This design was run with a modified .lib file in place of the original IHP SG13G2 PDK's. Gate delays, capacitances and power were changed (see the excerpt below), so these are not the results of the original IHP SG13G2. The PDK's .lef, .gds and wire RC files are unchanged.

$ cat config.mk
export PLATFORM = ihp-sg13g2
export DESIGN_NAME = ym6045c_z80_win_arb
export DESIGN_NICKNAME = d
export VERILOG_FILES = /design/src/rtl/ym6045c_z80_win_arb.sv
export SDC_FILE = /design/constraint.sdc
export NUM_CORES = 1
export LEC_CHECK = 0
export ABC_AREA = 0
export BUFFER_PORTS_ARGS = -buffer_cell sg13g2_buf_2
export CELL_PAD_IN_SITES_DETAIL_PLACEMENT = 0
export CELL_PAD_IN_SITES_GLOBAL_PLACEMENT = 2
export CORE_ASPECT_RATIO = 1.1
export CORE_MARGIN = 25
export CORE_UTILIZATION = 36
export CTS_CLUSTER_DIAMETER = 60
export DETAILED_ROUTE_END_ITERATION = 16
export GPL_TIMING_DRIVEN = 0
export LIB_FILES = /design/modified/sg13g2_stdcell_typ_1p20V_25C.lib
export PLACE_DENSITY_LB_ADDON = 0.3
export SETUP_SLACK_MARGIN = 0.5
export SLEW_MARGIN = 40
export SYNTH_ARGS = -nofsm -noshare
export SYNTH_HDL_FRONTEND = slang
export SYNTH_SLANG_ARGS = --single-unit
$ cat constraint.sdc
create_clock -name CLK -period 1.7 [get_ports CLK]
set_clock_uncertainty 0.15 [all_clocks]
set_input_delay 0.085 -clock CLK [delete_from_list [all_inputs] [get_ports CLK]]
set_output_delay 0.085 -clock CLK [all_outputs]
set_load 0.02 [all_outputs]
$ cat src/rtl/ym6045c_z80_win_arb.sv
`timescale 1ns/1ps
// Z80 $8000-$FFFF window onto the 68k bus: serial bank register plus one 68k cycle per access.
// Optional DTACK timeout is compiled in with YM6045C_DTACK_TIMEOUT_EN.
module ym6045c_z80_win_arb #(
    parameter int DTACK_TO = 15,
    parameter int BR_HOLD  = 2
) (
    input  logic        CLK,
    input  logic        RESET_n,
    input  logic        bank_wr,
    input  logic        bank_d0,
    input  logic        win_req,
    input  logic        win_rnw,
    input  logic [14:0] z80_a,
    input  logic        BG_n,
    input  logic        AS_in_n,
    input  logic        BGACK_in_n,
    input  logic        DTACK_n,
    output logic [8:0]  bank,
    output logic        BR_n,
    output logic        BGACK_n,
    output logic        AS_n,
    output logic        RW,
    output logic [22:0] ma,
    output logic        uds_n,
    output logic        lds_n,
    output logic        win_wait_n,
    output logic        to_flag
);
    typedef enum logic [2:0] {S_IDLE, S_REQ, S_OWN, S_STRB, S_END} state_t;

    state_t      state, state_nxt;
    logic [8:0]  bank_lat;
    logic [14:0] a_lat;
    logic        rnw_lat;
    logic [2:0]  hold_cnt;
    logic        hold_ok;
    logic        grant_ok;
    logic        timeout;
    logic        strb_done;

    // Serial bank load: each write shifts D0 in at the top.
    always_ff @(posedge CLK or negedge RESET_n) begin
        if (!RESET_n)
            bank <= '0;
        else if (bank_wr)
            bank <= {bank_d0, bank[8:1]};
    end

    always_ff @(posedge CLK or negedge RESET_n) begin
        if (!RESET_n)
            hold_cnt <= '0;
        else if (state != S_REQ)
            hold_cnt <= '0;
        else if (hold_cnt != 3'd7)
            hold_cnt <= hold_cnt + 3'd1;
    end

    assign hold_ok  = (hold_cnt >= 3'(BR_HOLD - 1));
    assign grant_ok = hold_ok && !BG_n && AS_in_n && BGACK_in_n;

`ifdef YM6045C_DTACK_TIMEOUT_EN
    logic [7:0] to_cnt;

    // STRB is only ever entered from OWN, so clearing there is clearing on entry.
    always_ff @(posedge CLK or negedge RESET_n) begin
        if (!RESET_n)
            to_cnt <= '0;
        else if (state == S_OWN)
            to_cnt <= '0;
        else if (state == S_STRB)
            to_cnt <= to_cnt + 8'd1;
    end

    assign timeout = (state == S_STRB) && ((to_cnt + 8'd1) == 8'(DTACK_TO));

    always_ff @(posedge CLK or negedge RESET_n) begin
        if (!RESET_n)
            to_flag <= 1'b0;
        else if (timeout && DTACK_n)
            to_flag <= 1'b1;
    end
`else
    assign timeout = 1'b0;
    assign to_flag = 1'b0;
`endif

    assign strb_done = !DTACK_n || timeout;

    always_ff @(posedge CLK or negedge RESET_n) begin
        if (!RESET_n)
            state <= S_IDLE;
        else
            state <= state_nxt;
    end

    always_comb begin
        state_nxt = state;
        case (state)
            S_IDLE:  if (win_req)   state_nxt = S_REQ;
            S_REQ:   if (grant_ok)  state_nxt = S_OWN;
            S_OWN:                  state_nxt = S_STRB;
            S_STRB:  if (strb_done) state_nxt = S_END;
            S_END:   if (!win_req)  state_nxt = S_IDLE;
            default:                state_nxt = S_IDLE;
        endcase
    end

    // Bus-side outputs are registered and change on the transition that enters each state.
    always_ff @(posedge CLK or negedge RESET_n) begin
        if (!RESET_n) begin
            bank_lat   <= '0;
            a_lat      <= '0;
            rnw_lat    <= 1'b1;
            BR_n       <= 1'b1;
            BGACK_n    <= 1'b1;
            AS_n       <= 1'b1;
            uds_n      <= 1'b1;
            lds_n      <= 1'b1;
            RW         <= 1'b1;
            ma         <= '0;
            win_wait_n <= 1'b1;
        end else begin
            case (state)
                S_IDLE: if (win_req) begin
                    bank_lat   <= bank;
                    a_lat      <= z80_a;
                    rnw_lat    <= win_rnw;
                    win_wait_n <= 1'b0;
                    BR_n       <= 1'b0;
                end
                S_REQ: if (grant_ok) begin
                    BGACK_n <= 1'b0;
                    ma      <= {bank_lat, a_lat[14:1]};
                    RW      <= rnw_lat;
                end
                S_OWN: begin
                    BR_n  <= 1'b1;
                    AS_n  <= 1'b0;
                    uds_n <= a_lat[0];
                    lds_n <= !a_lat[0];
                end
                S_STRB: if (strb_done) begin
                    AS_n       <= 1'b1;
                    uds_n      <= 1'b1;
                    lds_n      <= 1'b1;
                    win_wait_n <= 1'b1;
                end
                S_END: if (!win_req) begin
                    BGACK_n <= 1'b1;
                    RW      <= 1'b1;
                end
                default: ;
            endcase
        end
    end
endmodule
$ cat ihp-sg13g2_excerpts/config.mk
# Some lines of ihp-sg13g2/config.mk
# A value set with ?= is a default, which the design's own settings replace.
export DONT_USE_CELLS += \
sg13g2_lgcp_1 \
sg13g2_sighold \
sg13g2_slgcp_1 \
sg13g2_dfrbp_2
export CORE_MARGIN ?= 17.5
export PLACE_DENSITY ?= 0.65
export MIN_ROUTING_LAYER    ?= Metal2
export MAX_ROUTING_LAYER    ?= Metal5
$ cat ihp-sg13g2_excerpts/tech.lef
# Some lines of ihp-sg13g2/lef/sg13g2_tech.lef
LAYER Metal2
  TYPE ROUTING ;
  DIRECTION VERTICAL ;
  PITCH 0.48 ;
  WIDTH 0.20 ;
END Metal2
LAYER Metal3
  TYPE ROUTING ;
  DIRECTION HORIZONTAL ;
  PITCH 0.42 ;
  WIDTH 0.20 ;
END Metal3
LAYER Metal4
  TYPE ROUTING ;
  DIRECTION VERTICAL ;
  PITCH 0.48 ;
  WIDTH 0.20 ;
END Metal4
LAYER Metal5
  TYPE ROUTING ;
  DIRECTION HORIZONTAL ;
  PITCH 0.42 ;
  WIDTH 0.20 ;
END Metal5
# Some lines of ihp-sg13g2/lef/sg13g2_stdcell.lef
SITE CoreSite
  CLASS CORE ;
  SIZE 0.48 BY 3.78 ;
END CoreSite
$ cat ihp-sg13g2_excerpts/setRC.tcl
# Some lines of ihp-sg13g2/setRC.tcl
# Resistance in kohm and capacitance in pF, per um of wire. Final timing uses extracted values instead.
set_layer_rc -layer Metal2 -resistance 2.53519E-03 -capacitance 1.69121E-04
set_layer_rc -layer Metal3 -resistance 1.54329E-03 -capacitance 1.82832E-04
set_layer_rc -layer Metal4 -resistance 6.31424E-04 -capacitance 1.66454E-04
set_layer_rc -layer Metal5 -resistance 6.84051E-04 -capacitance 8.57431E-05
set_wire_rc -signal -resistance 2.07259E-03 -capacitance 1.73072E-04
set_wire_rc -clock -resistance 2.48603E-03 -capacitance 1.44812E-04
$ cat ihp-sg13g2_excerpts/modified/cells.lib
/* Modified .lib (not the original IHP SG13G2 values) */
/* Excerpt of the modified library that the flow read. Cells: for some kinds of gate, the type with
   the most total area after synthesis (run 1). Some cells of the worst setup path after layout (run
   1) are included. Some of that path's arcs have their delay table, with only the index points near
   the path's slews and loads. Where several tables fit an arc's edges, the slowest sets its delay;
   tables that set no delay on this path are left out. The other tables are samples, cut to their
   first index points. Other cells, attributes and tables are omitted. */
/* /design/modified/sg13g2_stdcell_typ_1p20V_25C.lib (modified) */
library (sg13g2_stdcell_typ_1p20V_25C) {
  delay_model : table_lookup;
  capacitive_load_unit (1,pf);
  leakage_power_unit : "1pW";
  time_unit : "1ns";
  voltage_unit : "1V";
  input_threshold_pct_fall : 50;
  input_threshold_pct_rise : 50;
  nom_voltage : 1.2;
  output_threshold_pct_fall : 50;
  output_threshold_pct_rise : 50;
  slew_lower_threshold_pct_fall : 20;
  slew_lower_threshold_pct_rise : 20;
  slew_upper_threshold_pct_fall : 80;
  slew_upper_threshold_pct_rise : 80;
  power_lut_template (POWER_7x7ds1) {
    variable_1 : input_transition_time;
    variable_2 : total_output_net_capacitance;
  }
  lu_table_template (TIMING_DELAY_7x7ds1) {
    variable_1 : input_net_transition;
    variable_2 : total_output_net_capacitance;
  }
  power_lut_template (passive_POWER_7x1ds1) {
    variable_1 : input_transition_time;
  }
  cell (sg13g2_a21o_1) {
    area : 12.7008;
    cell_leakage_power : 220.031;
    pin (X) {
      direction : "output";
      function : "((A1*A2)+B1)";
      timing () {
        related_pin : "A1";
        timing_sense : positive_unate;
        timing_type : combinational;
        cell_rise (TIMING_DELAY_7x7ds1) {
          index_1 ("0.0186, 0.0966");
          index_2 ("0.001, 0.0234, 0.039");
          values ( \
            "0.0896533, 0.168121, 0.216975", \
            "0.129474, 0.208079, 0.256911" \
          );
        }
      }
    }
    pin (A1) {
      direction : "input";
      capacitance : 0.00334262;
    }
    pin (A2) {
      direction : "input";
      capacitance : 0.00345303;
    }
    pin (B1) {
      direction : "input";
      capacitance : 0.0032369;
    }
  }
  cell (sg13g2_buf_16) {
    area : 45.36;
    cell_leakage_power : 1136.02;
    pin (X) {
      direction : "output";
      function : "A";
      timing () {
        related_pin : "A";
        timing_sense : positive_unate;
        timing_type : combinational;
        cell_fall (TIMING_DELAY_7x7ds1) {
          index_1 ("0.0186, 0.0966");
          index_2 ("0.001, 0.3744");
          values ( \
            "0.0921594, 0.189158", \
            "0.146229, 0.245116" \
          );
        }
      }
      internal_power () {
        related_pin : "A";
        rise_power (POWER_7x7ds1) {
          index_1 ("0.0186, 0.0966, 0.174");
          index_2 ("0.001, 0.3744");
          values ( \
            "0.0695851, 0.0774367", \
            "0.0684909, 0.0739406", \
            "0.0696056, 0.0727462" \
          );
        }
      }
    }
    pin (A) {
      direction : "input";
      capacitance : 0.0168794;
    }
  }
  cell (sg13g2_dfrbpq_1) {
    area : 48.9888;
    cell_leakage_power : 433.939;
    pin (Q) {
      direction : "output";
      function : "IQ";
    }
    pin (CLK) {
      direction : "input";
      capacitance : 0.00354519;
      internal_power () {
        rise_power (passive_POWER_7x1ds1) {
          index_1 ("0.0186, 0.0966");
          values ( \
            "0.0176749, 0.0170568" \
          );
        }
      }
    }
    pin (D) {
      direction : "input";
      capacitance : 0.00181711;
    }
    pin (RESET_B) {
      direction : "input";
      capacitance : 0.00651092;
    }
    ff (IQ,IQN) {
      clear : "RESET_B'";
      clocked_on : "CLK";
      next_state : "D";
    }
  }
  cell (sg13g2_dfrbpq_2) {
    area : 50.8032;
    pin (Q) {
      direction : "output";
      function : "IQ";
      timing () {
        related_pin : "CLK";
        timing_sense : non_unate;
        timing_type : rising_edge;
        cell_fall (TIMING_DELAY_7x7ds1) {
          index_1 ("0.0186, 0.0966");
          index_2 ("0.001, 0.0468");
          values ( \
            "0.256866, 0.35292", \
            "0.314734, 0.410678" \
          );
        }
      }
    }
    pin (CLK) {
      direction : "input";
      capacitance : 0.0035572;
    }
    pin (D) {
      direction : "input";
      capacitance : 0.0018218;
    }
    pin (RESET_B) {
      direction : "input";
      capacitance : 0.00656732;
    }
    ff (IQ,IQN) {
      clear : "RESET_B'";
      clocked_on : "CLK";
      next_state : "D";
    }
  }
  cell (sg13g2_inv_1) {
    area : 5.4432;
    cell_leakage_power : 54.8128;
    pin (Y) {
      direction : "output";
      function : "!(A)";
      timing () {
        related_pin : "A";
        timing_sense : negative_unate;
        timing_type : combinational;
        cell_rise (TIMING_DELAY_7x7ds1) {
          index_1 ("0.0186, 0.0966, 0.174");
          index_2 ("0.001, 0.0234, 0.039");
          values ( \
            "0.0277623, 0.114611, 0.172985", \
            "0.0537751, 0.171962, 0.232662", \
            "0.0667701, 0.217391, 0.28517" \
          );
        }
      }
    }
    pin (A) {
      direction : "input";
      capacitance : 0.00407178;
    }
  }
  cell (sg13g2_mux2_1) {
    area : 18.144;
    cell_leakage_power : 339.948;
    pin (X) {
      direction : "output";
      function : "(!S*A0)+(S*A1)";
      timing () {
        related_pin : "S";
        timing_sense : negative_unate;
        timing_type : combinational;
        when : "(A0 * !A1)";
        cell_fall (TIMING_DELAY_7x7ds1) {
          index_1 ("0.0186, 0.0966");
          index_2 ("0.001, 0.0234");
          values ( \
            "0.173259, 0.255855", \
            "0.21499, 0.297496" \
          );
        }
      }
      internal_power () {
        related_pin : "S";
        rise_power (POWER_7x7ds1) {
          index_1 ("0.0186, 0.0966");
          index_2 ("0.001, 0.0234");
          values ( \
            "0.0123444, 0.012862", \
            "0.0122202, 0.0127116" \
          );
        }
      }
    }
    pin (A0) {
      direction : "input";
      capacitance : 0.00378155;
    }
    pin (A1) {
      direction : "input";
      capacitance : 0.00392307;
    }
    pin (S) {
      direction : "input";
      capacitance : 0.00686842;
    }
  }
  cell (sg13g2_nand2b_2) {
    area : 14.5152;
    pin (Y) {
      direction : "output";
      function : "!(!A_N*B)";
      timing () {
        related_pin : "A_N";
        timing_sense : positive_unate;
        timing_type : combinational;
        cell_fall (TIMING_DELAY_7x7ds1) {
          index_1 ("0.0186, 0.0966, 0.174");
          index_2 ("0.001, 0.0468");
          values ( \
            "0.0917928, 0.205174", \
            "0.133402, 0.247028", \
            "0.161908, 0.276932" \
          );
        }
      }
    }
    pin (A_N) {
      direction : "input";
      capacitance : 0.00215569;
    }
    pin (B) {
      direction : "input";
      capacitance : 0.00550335;
    }
  }
  cell (sg13g2_nand3b_1) {
    area : 12.7008;
    cell_leakage_power : 182.953;
    pin (Y) {
      direction : "output";
      function : "!(!A_N*B*C)";
    }
    pin (A_N) {
      direction : "input";
      capacitance : 0.00217811;
    }
    pin (B) {
      direction : "input";
      capacitance : 0.00291363;
    }
    pin (C) {
      direction : "input";
      capacitance : 0.00293004;
    }
  }
  cell (sg13g2_nor2_1) {
    area : 7.2576;
    cell_leakage_power : 137.653;
    pin (Y) {
      direction : "output";
      function : "!(A+B)";
    }
    pin (A) {
      direction : "input";
      capacitance : 0.00383126;
    }
    pin (B) {
      direction : "input";
      capacitance : 0.00367802;
    }
  }
  cell (sg13g2_nor4_2) {
    area : 21.7728;
    pin (Y) {
      direction : "output";
      function : "!(A+B+C+D)";
      timing () {
        related_pin : "D";
        timing_sense : negative_unate;
        timing_type : combinational;
        cell_rise (TIMING_DELAY_7x7ds1) {
          index_1 ("0.0186, 0.0966");
          index_2 ("0.001, 0.0468");
          values ( \
            "0.0579073, 0.31612", \
            "0.0804796, 0.339944" \
          );
        }
      }
    }
    pin (A) {
      direction : "input";
      capacitance : 0.00725619;
    }
    pin (B) {
      direction : "input";
      capacitance : 0.00720362;
    }
    pin (C) {
      direction : "input";
      capacitance : 0.0071468;
    }
    pin (D) {
      direction : "input";
      capacitance : 0.0069728;
    }
  }
  cell (sg13g2_o21ai_1) {
    area : 9.072;
    cell_leakage_power : 182.362;
    pin (Y) {
      direction : "output";
      function : "!((A1+A2)*B1)";
      timing () {
        related_pin : "A1";
        timing_sense : negative_unate;
        timing_type : combinational;
        cell_rise (TIMING_DELAY_7x7ds1) {
          index_1 ("0.0186, 0.0966, 0.174");
          index_2 ("0.001, 0.0234");
          values ( \
            "0.0868939, 0.290715", \
            "0.123953, 0.332842", \
            "0.148049, 0.368895" \
          );
        }
      }
    }
    pin (A1) {
      direction : "input";
      capacitance : 0.00407958;
    }
    pin (A2) {
      direction : "input";
      capacitance : 0.00404213;
    }
    pin (B1) {
      direction : "input";
      capacitance : 0.00388365;
    }
  }
  cell (sg13g2_or3_1) {
    area : 12.7008;
    cell_leakage_power : 171.911;
    pin (X) {
      direction : "output";
      function : "(A+B+C)";
      timing () {
        related_pin : "A";
        timing_sense : positive_unate;
        timing_type : combinational;
        cell_rise (TIMING_DELAY_7x7ds1) {
          index_1 ("0.0186, 0.0966");
          index_2 ("0.001, 0.0234, 0.039");
          values ( \
            "0.0890878, 0.182432, 0.242752", \
            "0.14551, 0.239398, 0.299663" \
          );
        }
      }
    }
    pin (A) {
      direction : "input";
      capacitance : 0.00298336;
    }
    pin (B) {
      direction : "input";
      capacitance : 0.00290677;
    }
    pin (C) {
      direction : "input";
      capacitance : 0.00276354;
    }
  }
  cell (sg13g2_tielo) {
    area : 7.2576;
    cell_leakage_power : 94.2922;
    pin (L_LO) {
      direction : "output";
      function : "0";
    }
  }
}
(results with the modified .lib)
# The excerpt's cells in the synthesized netlist (run 1)
[synth_cell_usage]
columns = ["cell", "n", "total_area_um2"]
rows = [
  ["dfrbpq_1", 70, 3429.2],
  ["mux2_1", 50, 907.2],
  ["buf_16", 3, 136.1],
  ["o21ai_1", 9, 81.6],
  ["a21o_1", 4, 50.8],
  ["nand3b_1", 4, 50.8],
  ["nor2_1", 7, 50.8],
  ["inv_1", 9, 49.0],
  ["nand2b_2", 2, 29.0],
  ["nor4_2", 1, 21.8],
  ["or3_1", 1, 12.7],
  ["tielo", 1, 7.3],
  ["other types (12)", 32, 419.1],
  ["all cells", 193, 5245.4],
]

# Cell delays on the worst setup path of the routed design (run 1)
# With extracted wires. A load is pins plus wire; the timer also models wire resistance, so a delay can differ from the table's value at that load.
[layout_launch]
path_kind = "register -> register"
launch_clock_arrival_ns = 0.5143
[layout_path_arcs]
columns = ["cell", "pins", "edges", "wire_delay_in_ns", "input_slew_ns", "output_load_pF", "arc_delay_ns", "out_arrival_ns"]
rows = [
  ["dfrbpq_2", "CLK to Q", "rise to fall", 0.0000, 0.0561, 0.0170, 0.3183, 0.8326],
  ["buf_16", "A to X", "fall to fall", 0.0001, 0.0599, 0.0212, 0.1261, 0.9587],
  ["buf_16", "A to X", "fall to fall", 0.0002, 0.0311, 0.0110, 0.1035, 1.0623],
  ["nand2b_2", "A_N to Y", "fall to fall", 0.0001, 0.0271, 0.0126, 0.1249, 1.1873],
  ["nor4_2", "D to Y", "fall to rise", 0.0002, 0.0578, 0.0108, 0.1245, 1.3119],
  ["buf_8", "A to X", "rise to rise", 0.0001, 0.1418, 0.0496, 0.1860, 1.4980],
  ["buf_16", "A to X", "rise to rise", 0.0011, 0.0605, 0.0299, 0.1196, 1.6187],
  ["buf_1", "A to X", "rise to rise", 0.0003, 0.0338, 0.0105, 0.1228, 1.7418],
  ["mux2_1", "S to X", "rise to fall", 0.0002, 0.0751, 0.0021, 0.2075, 1.9494],
]
[layout_path_end]
arrival_ns = 1.9494
required_time_ns = 1.8929
path_slack_ns = -0.0565

(results with the modified .lib)
==> results of run 1 <==
## what timing repair did
action | 4_1_cts | 5_1_grt
hold buffers | 21 | 0
gates resized for setup | 119 | 22
endpoints found under the setup margin | 108 | 124
setup buffers | 51 | 17
hold endpoints to repair | 28 | 0
pin swaps | 3 | 5
## Yosys cell counts (all sizes together)
library cell,number,area [µm²]
or2,1,10.89
nor2,8,61.69
nand3b,4,50.80
a21oi,4,36.29
mux2,56,1027
nand3,3,27.22
dfrbpq,70,3429
buf,11,274.0
or3,1,12.70
inv,9,48.99
tielo,1,7.258
nand2b,4,47.17
o21ai,9,81.65
nor3,2,18.14
nand2,4,29.03
a22oi,1,10.85
a21o,4,50.80
nor4,1,21.77
## state kept, by name (all words and copies together) (netlist names), 3 cells and up
register / flops
bank_lat: 9
ma: 23
a_lat: 15
bank: 9
hold_cnt: 3
state: 3
## layer usage
layer / global-route usage, % / vias to the layer above / routed length, µm
Metal5: 0 / - / 0
Metal4: 0 / 0 / 23
Metal3: 7.801 / 7 / 4371
Metal1: - / 1120 / -
Metal2: 13.39 / 857 / 6264
## cell families (layout without fill, tap and decap cells)
kind of cell	Yosys count	in the layout
flops	70	70
mux	56	56
simple gates	28	28
buf+inv	20	222
compound gates	18	18
other cells	1	1
## worst reg2reg max path, delay by kind of cell (launching register included)
kind                   cells  stage delay, ps
and+or+nand+nor            2             240
muxes                      1             210
buffers and inverters      5             660
DFF                        1             320
## area by class of cell
cell class | count | share of cell area (%)
inverter | 9 | 0.7211
buffer | 11 | 3.818
timing repair buffer | 170 | 30.07
tie | 1 | 0.08484
multi-input combinational | 102 | 17.69
clock buffer | 32 | 6.702
sequential | 70 | 40.91
## final timing paths
path	depth (start not counted)	endpoint	slack, ps
worst max-delay path	8	ma[17]$_DFFE_PN0P_	-60
worst min-delay path	6	ma[7]$_DFFE_PN0P_	80
worst max register to register	8	ma[17]$_DFFE_PN0P_	-60
worst min register to register	2	rnw_lat$_DFFE_PN1P_	320
max in group asynchronous	4	ma[13]$_DFFE_PN0P_	630
min in group asynchronous	3	ma[20]$_DFFE_PN0P_	310
## per-stage QoR
stage	utilization (%)	instances	cell area (µm²)	total power [W]
after CTS	57.73	378	8226	0.009646
after floorplan	-	193	5305	0.006648
after global routing	60.03	395	8555	0.01013
final	60.03	395	8555	0.009790
after detailed placement	42.14	274	6006	0.007184
after global placement	41.18	255	5868	0.007153
## power by group through the flow
stage	registers, W	logic (W)	clock network [W]
after floorplan	0.00562	0.00102	0
after global placement	0.00551	0.00165	0
after detailed placement	0.00551	0.00168	0
after CTS	0.00558	0.00260	0.00147
after global routing	0.00566	0.00291	0.00156
final	0.00559	0.00275	0.00145
==> flow_summary.ini, run 1 <==
[floorplanning]
die_y_um = 176.6
start_util_pct = 36.81
die_area_um2 = 29150
die_w_um = 165.1
core.rowCount = 33
ios = 65
nWellTaps = 0
core_area_um2 = 14250

[power]
cellPowerDensity_nw_per_um2 = 1144
ir_drop_v = 0.01213
switching_power_w = 0.001766
seq_power_share_pct = 57.1
pwr-share-clk_pct = 14.8
combPwrFrac_pct = 28.1
p_int_w = 0.008023
p_leak_nw = 634.7
swShare_pct = 18.04

[cts]
clkSlewWorstSetupHoldPaths_ps = 60
cts_root_buffer = buf_4
ctsHtreeMaxLevel = 4
cts_tree = built
cts_buffer_depth = 2
clk_latency_ps = 520
numCtsBuffers = 17
clock_sinks = 70

[setup_path]
cp_slowest_cell = dfrbpq_2
end_kind = flip-flop
crit_required_ps = 1890
path_max_fanout = 4
cp_cell_sequence = buf_16 > buf_16 > nand2b_2 > nor4_2 > buf_8 > buf_16 > buf_1 > mux2_1
worstPathArrival_ps = 1950
cp_top_family = buffers and inverters
slowest_delay_ps = 320
crit_start = state[2]$_DFFE_PN0P_
start_kind = flip-flop
crit_top_cell = buf_16
path_class = flip-flop to flip-flop
cp_num_buf_inv = 5
r2r_start = state[2]$_DFFE_PN0P_

[route]
drc = 0
via_per_inst = 5.023
antenna_left = 0
routed_wl_um = 10660
dr.pass1.iters = 4
vias = 1984
first_iter_violations = 89
wl_per_cell_um = 26.98

[logic_synthesis]
synth_cell_types = 24
synth-simple-area-share_pct = 5.327
syn_nets = 218
seq_area_frac_synth_pct = 65.38
post_synth_inst_count = 193
ys_seq_elements = 70
synth_warnings = 1
synth_area_per_cell_um2 = 27.18
synth_mux_area_share_pct = 19.58
synth_compound_area_share_pct = 3.424
syn_area_um2 = 5245
synthXorXnorAreaFrac_pct = 0
synth_comb_area_leader = multiplexers

[hold_path]
min-delay-start = BGACK_in_n
holdCritPathClass = input pin to flip-flop

[timing]
max_freq_mhz = 569.3
hold_ws_ps = 75.69
setup_ws_ps = -56.51
setup-tns-final_ps = -1561
hold_viol = 0
fin_crit_sh_pct = 103.3
fin_crit_ps = 1757
drv_fanout = 1
tightest_slew_ps = 414.6
drv_slew = 0
relSlewSlack_pct = 83.47
rsz0062_at_grt = true
setup_viol = 46

[placement]
io_buffers = 62
dp.final_hpwl_um = 6917
gp_congestion = 0.5042
post-place-ws_ps = -625.8

[run_status]
status = complete, but fails checks
violations = fanout limit, setup timing

[run]
maxCapViolations = 0

[layout]
layout_commonest_cell = buf_1
num_antenna_cells = 0
mostFrequentLayoutCells = buf_1 (71), buf_8 (65), mux2_1 (50), dfrbpq_2 (39), dfrbpq_1 (31)
fill_cells = 696
fin_nets = 407
drive_above_1_share_pct = 46.58
syn2layout_area_growth_pct = 63.09
seq_area_um2 = 3500
multi_input_comb_area_um2 = 1513

[global_routing]
overflow = 0
grt.total_usage_pct = 5.152
grt_pass1_vias = 2248
grt_pass1_wl_um = 16080
antenna_found_initial = 0
grt_max_degree = 17
(Power assumes the default switching activity.)
==> run 2, diff against run 1 <==
--- a/config.mk
+++ b/config.mk
@@ -10,7 +10,7 @@
 export CELL_PAD_IN_SITES_DETAIL_PLACEMENT = 0
 export CELL_PAD_IN_SITES_GLOBAL_PLACEMENT = 2
 export CORE_ASPECT_RATIO = 1.1
-export CORE_MARGIN = 25
+export CORE_MARGIN = 20
 export CORE_UTILIZATION = 36
 export CTS_CLUSTER_DIAMETER = 60
 export DETAILED_ROUTE_END_ITERATION = 16
==> constraint.sdc (replaced) <==
create_clock -name CLK -period 1.5 [get_ports CLK]
set_clock_uncertainty 0.15 [all_clocks]
set_input_delay 0.075 -clock CLK [delete_from_list [all_inputs] [get_ports CLK]]
set_output_delay 0.075 -clock CLK [all_outputs]
set_load 0.02 [all_outputs]
(results with the modified .lib)
==> flow_summary.ini, run 2 (same netlist as run 1, synthesis figures left out) <==
[run_status]
status = complete, but fails checks
violations = hold timing, fanout limit, setup timing

[timing]
fin_crit_sh_pct = 116.9
tightest_slew_ps = 410.5
setup_ws_ps = -253.0
drv_slew = 0
rsz0062_at_grt = true
hold_ws_ps = -83.19
fin_crit_ps = 1753
setup_viol = 60
relSlewSlack_pct = 83.63
hold_viol = 2
max_freq_mhz = 570.4
drv_fanout = 1
setup-tns-final_ps = -9694

[floorplanning]
nWellTaps = 0
ios = 65
start_util_pct = 37.80
core_area_um2 = 13880
core.rowCount = 32
die_y_um = 166.6
die_w_um = 155.1
die_area_um2 = 25840

[layout]
multi_input_comb_area_um2 = 1513
largestRegisters = ma: 23 flops, a_lat: 15 flops
drive_above_1_share_pct = 48.31
seq_area_um2 = 3496
final_area_um2 = 8468
layout_commonest_cell = buf_8
layout.cells.non_filler = 385
largest_reg_flops = 23
fill_cells = 649
num_antenna_cells = 0
top_register = ma
syn2layout_area_growth_pct = 61.43
fin_nets = 397
fin_util_pct = 61.02
mostFrequentLayoutCells = buf_8 (64), buf_1 (57), mux2_1 (50), dfrbpq_2 (37), buf_2 (35)

[global_routing]
grt.total_usage_pct = 5.567
antenna_found_initial = 0
grt_pass1_vias = 2255
grt_pass1_wl_um = 15730
overflow = 0
grt_max_degree = 17

[route]
via_per_inst = 5.081
drc = 0
vias = 1956
dr.pass1.iters = 4
routed_wl_um = 10030
antenna_left = 0
wl_per_cell_um = 26.05
first_iter_violations = 53

[placement]
dpl_cell_area_um2 = 6007
dp.final_hpwl_um = 6526
placedCellCount = 273
gp_congestion = 0.5144
io_buffers = 62

[setup_path]
crit_required_ps = 1680
slowest_delay_ps = 320
regToRegSetupSlack_ps = -250
r2r_cells = 8
start_kind = flip-flop
r2r_start = state[2]$_DFFE_PN0P_
crit_top_cell = buf_16
crit_start = state[2]$_DFFE_PN0P_
timing.rr.end = ma[10]$_DFFE_PN0P_
cp_top_family = buffers and inverters
cp_slowest_cell = dfrbpq_2
path_max_fanout = 8
end_kind = flip-flop
worstPathArrival_ps = 1930
cp_num_buf_inv = 5
path_class = flip-flop to flip-flop
cp_cell_sequence = buf_16 > buf_16 > nand2b_2 > nor4_2 > buf_8 > buf_16 > buf_16 > mux2_1

[run]
maxCapViolations = 0

[cts]
clkSlewWorstSetupHoldPaths_ps = 60
cts_root_buffer = buf_4
cts_buffer_depth = 2
ctsHtreeMaxLevel = 4
numCtsBuffers = 17
clock_sinks = 70
cts_tree = built
cts_hold_buf = 20
clk_latency_ps = 510

[hold_path]
holdCritPathClass = input pin to flip-flop
hold_depth = 5
min_to = state[0]$_DFFE_PN0P_
min-delay-start = BGACK_in_n

[power]
cellPowerDensity_nw_per_um2 = 1304
ir_drop_v = 0.009378
p_leak_nw = 610.7
## run 2: changes by cell type in the layout (fill, tap and decap cells not counted), sizes merged
cell,change
dlygate4sd3,-1
buf,-9
## run 2: area by class of cell
cell class	instances	area share [%]
sequential	70	41.29
timing repair buffer	160	29.40
multi-input combinational	102	17.87
clock buffer	32	6.771
buffer	11	3.878
inverter	9	0.7071
tie	1	0.08571
## run 2: routing by layer
layer   vias to the layer above  share of wire (%)  track usage [%]  wire length (µm)
Metal1                     1098                  -                -                 -
Metal2                      854                 56            13.99              5650
Metal3                        4                 44            8.845              4368
Metal4                        0              0.080                0                 8
Metal5                        -                  0                0                 0
## run 2: stage by stage
stage,setup WS [ps],power (W)
after floorplan,-12.69,0.007543
after detailed placement,-820.5,0.008139
after global routing,-329.7,0.01143
after global placement,-783.4,0.008104
after CTS,-288.9,0.01086
final,-253.0,0.01104
## run 2: report_power, final
group / switching, W / internal, W
Clock: 0.000589 / 0.00104
Combinational: 0.000995 / 0.00207
Sequential: 0.000391 / 0.00595
## run 2: worst max path at each step
| stage | to | cells past startpoint | slack [ps] |
|---|---|---|---|
| finish | ma[10]$_DFFE_PN0P_ | 8 | -250 |
| global route | ma[10]$_DFFE_PN0P_ | 8 | -330 |
| CTS | ma[11]$_DFFE_PN0P_ | 8 | -290 |
| detailed placement | ma[22]$_DFFE_PN0P_ | 8 | -820 |
| global placement | hold_cnt[1]$_DFFE_PN0P_ | 1 | -780 |
| floorplan | ma[10]$_DFFE_PN0P_ | 6 | -10 |
## run 2: worst min-delay path, stage by stage
cell and delay, ps:
buf_2 80, nand3b_1 80, nor2_1 60, a21o_1 130, o21ai_1 50
## run 2: timing repair
| item | 4_1_cts | 5_1_grt |
|---|---|---|
| hold endpoints to repair | 28 | 2 |
| setup endpoints to repair | 116 | 109 |
| pin swaps | 3 | 4 |
| setup buffers | 47 | 13 |
| resized for setup | 115 | 23 |
==> run 3, diff against run 2 <==
--- a/config.mk
+++ b/config.mk
@@ -16,7 +16,7 @@
 export DETAILED_ROUTE_END_ITERATION = 16
 export GPL_TIMING_DRIVEN = 0
 export LIB_FILES = /design/modified/sg13g2_stdcell_typ_1p20V_25C.lib
-export PLACE_DENSITY_LB_ADDON = 0.3
+export PLACE_DENSITY_LB_ADDON = 0.12
 export SETUP_SLACK_MARGIN = 0.5
 export SLEW_MARGIN = 40
 export SYNTH_ARGS = -nofsm -noshare
(results with the modified .lib)
==> flow_summary.ini, run 3 (same netlist as run 1, synthesis figures left out) <==
[timing]
fin_crit_ps = 1742
tightest_slew_ps = 409.5
relSlewSlack_pct = 83.67
drv_fanout = 1
fin_crit_sh_pct = 116.1
setup_ws_ps = -241.8
hold_ws_ps = -93.21
max_freq_mhz = 574.1
drv_slew = 0
setup_viol = 58
rsz0062_at_grt = true
hold_viol = 2

[layout]
mostFrequentLayoutCells = buf_8 (68), mux2_1 (50), buf_1 (50), dfrbpq_2 (40), buf_2 (37)
multi_input_comb_area_um2 = 1513
largest_reg_flops = 23
num_antenna_cells = 0
top_register = ma
seq_area_um2 = 3502
layout.cells.non_filler = 384
fill_cells = 662
drive_above_1_share_pct = 51.30
fin_nets = 401
syn2layout_area_growth_pct = 63.44
layout_commonest_cell = buf_8
largestRegisters = ma: 23 flops, a_lat: 15 flops

[setup_path]
cp_cell_sequence = buf_16 > buf_16 > nand2b_2 > nor4_2 > buf_8 > buf_16 > buf_16 > mux2_1
slowest_delay_ps = 320
cp_num_buf_inv = 5
start_kind = flip-flop
crit_top_cell = buf_16
crit_required_ps = 1680
path_class = flip-flop to flip-flop
cp_slowest_cell = dfrbpq_2
end_kind = flip-flop
worstPathArrival_ps = 1920
path_max_fanout = 8
cp_top_family = buffers and inverters

[route]
dr.pass1.iters = 4
wl_per_cell_um = 25.29
routed_wl_um = 9710
antenna_left = 0
via_per_inst = 4.997
vias = 1919
first_iter_violations = 57
drc = 0

[placement]
gp_congestion = 0.4979
io_buffers = 62
placedCellCount = 275
post-place-ws_ps = -850.6
dp.final_hpwl_um = 6469

[floorplanning]
die_w_um = 155.1
core_area_um2 = 13880
start_util_pct = 37.80
core.rowCount = 32
die_area_um2 = 25840
nWellTaps = 0
die_y_um = 166.6
ios = 65

[global_routing]
grt.total_usage_pct = 5.367
overflow = 0
antenna_found_initial = 0
grt_pass1_wl_um = 15110
grt_max_degree = 17
grt_pass1_vias = 2186

[cts]
clock_sinks = 70
cts_tree = built
cts_root_buffer = buf_4
numCtsBuffers = 17
clk_latency_ps = 510
ctsHtreeMaxLevel = 4
cts_buffer_depth = 2
cts_hold_buf = 20
clkSlewWorstSetupHoldPaths_ps = 60

[power]
ir_drop_v = 0.01745
cellPowerDensity_nw_per_um2 = 1290
finalPower_w = 0.01106
p_leak_nw = 599.6

[run_status]
violations = hold timing, fanout limit, setup timing
status = complete, but fails checks

[hold_path]
holdCritPathClass = input pin to flip-flop

[run]
maxCapViolations = 0
## run 3: where the power goes
group          switching (W)  total (W)  internal, W
Combinational       0.000981    0.00312      0.00214
Sequential          0.000388    0.00635      0.00596
Clock               0.000578    0.00158      0.00100
Total                0.00195     0.0111      0.00911
## run 3: area by class of cell
type / count / area share [%]
inverters: 9 / 0.7831
flip-flops and latches: 70 / 40.85
multi-input cells: 102 / 17.65
clock buffers: 27 / 6.265
plain buffers: 11 / 3.831
tie cells: 1 / 0.08466
repair buffers: 164 / 30.54
## run 3: worst paths after layout
check	from	endpoint	slack (ps)	cells past startpoint
worst min register to register	rnw_lat$_DFFE_PN1P_	rnw_lat$_DFFE_PN1P_	310	2
worst min-delay path	BGACK_in_n	state[0]$_DFFE_PN0P_	-90	5
worst max-delay path	state[2]$_DFFE_PN0P_	ma[21]$_DFFE_PN0P_	-240	8
max in group asynchronous	RESET_n	a_lat[9]$_DFFE_PN0P_	580	4
min in group asynchronous	RESET_n	hold_cnt[2]$_DFFE_PN0P_	200	3
worst max register to register	state[2]$_DFFE_PN0P_	ma[21]$_DFFE_PN0P_	-240	8
## run 3: metrics by stage
step / TNS [ps] / cell area (µm²) / utilization (%) / hold WS, ps
floorplan: -203.4 / 5314 / - / 47.84
global placement: -53860 / 5877 / 42.35 / 146.7
detailed placement: -34090 / 6022 / 43.40 / 148.8
CTS: -9519 / 8277 / 59.65 / -111.7
global route: -11550 / 8573 / 61.78 / -100.6
finish: -8568 / 8573 / 61.78 / -93.21
## run 3: metal layers
| layer | GRT usage [%] | up-vias | wire (µm) | share of wire, % |
|---|---|---|---|---|
| Metal5 | 0 | - | 0 | 0 |
| Metal1 | - | 1102 | - | - |
| Metal2 | 13.13 | 813 | 5541 | 57 |
| Metal3 | 8.804 | 4 | 4161 | 43 |
| Metal4 | 0 | 0 | 7 | 0.072 |
## run 3: tightest hold or removal path: stages
cell and delay, ps:
buf_2 80, nand3b_1 80, nor2_1 60, a21o_1 130, o21ai_1 40
## run 3: what timing repair did
action,in CTS,in global routing
resized for setup,130,26
hold endpoints to repair,28,2
setup buffers,50,12
endpoints found under the setup margin,136,128
pin swaps,2,1
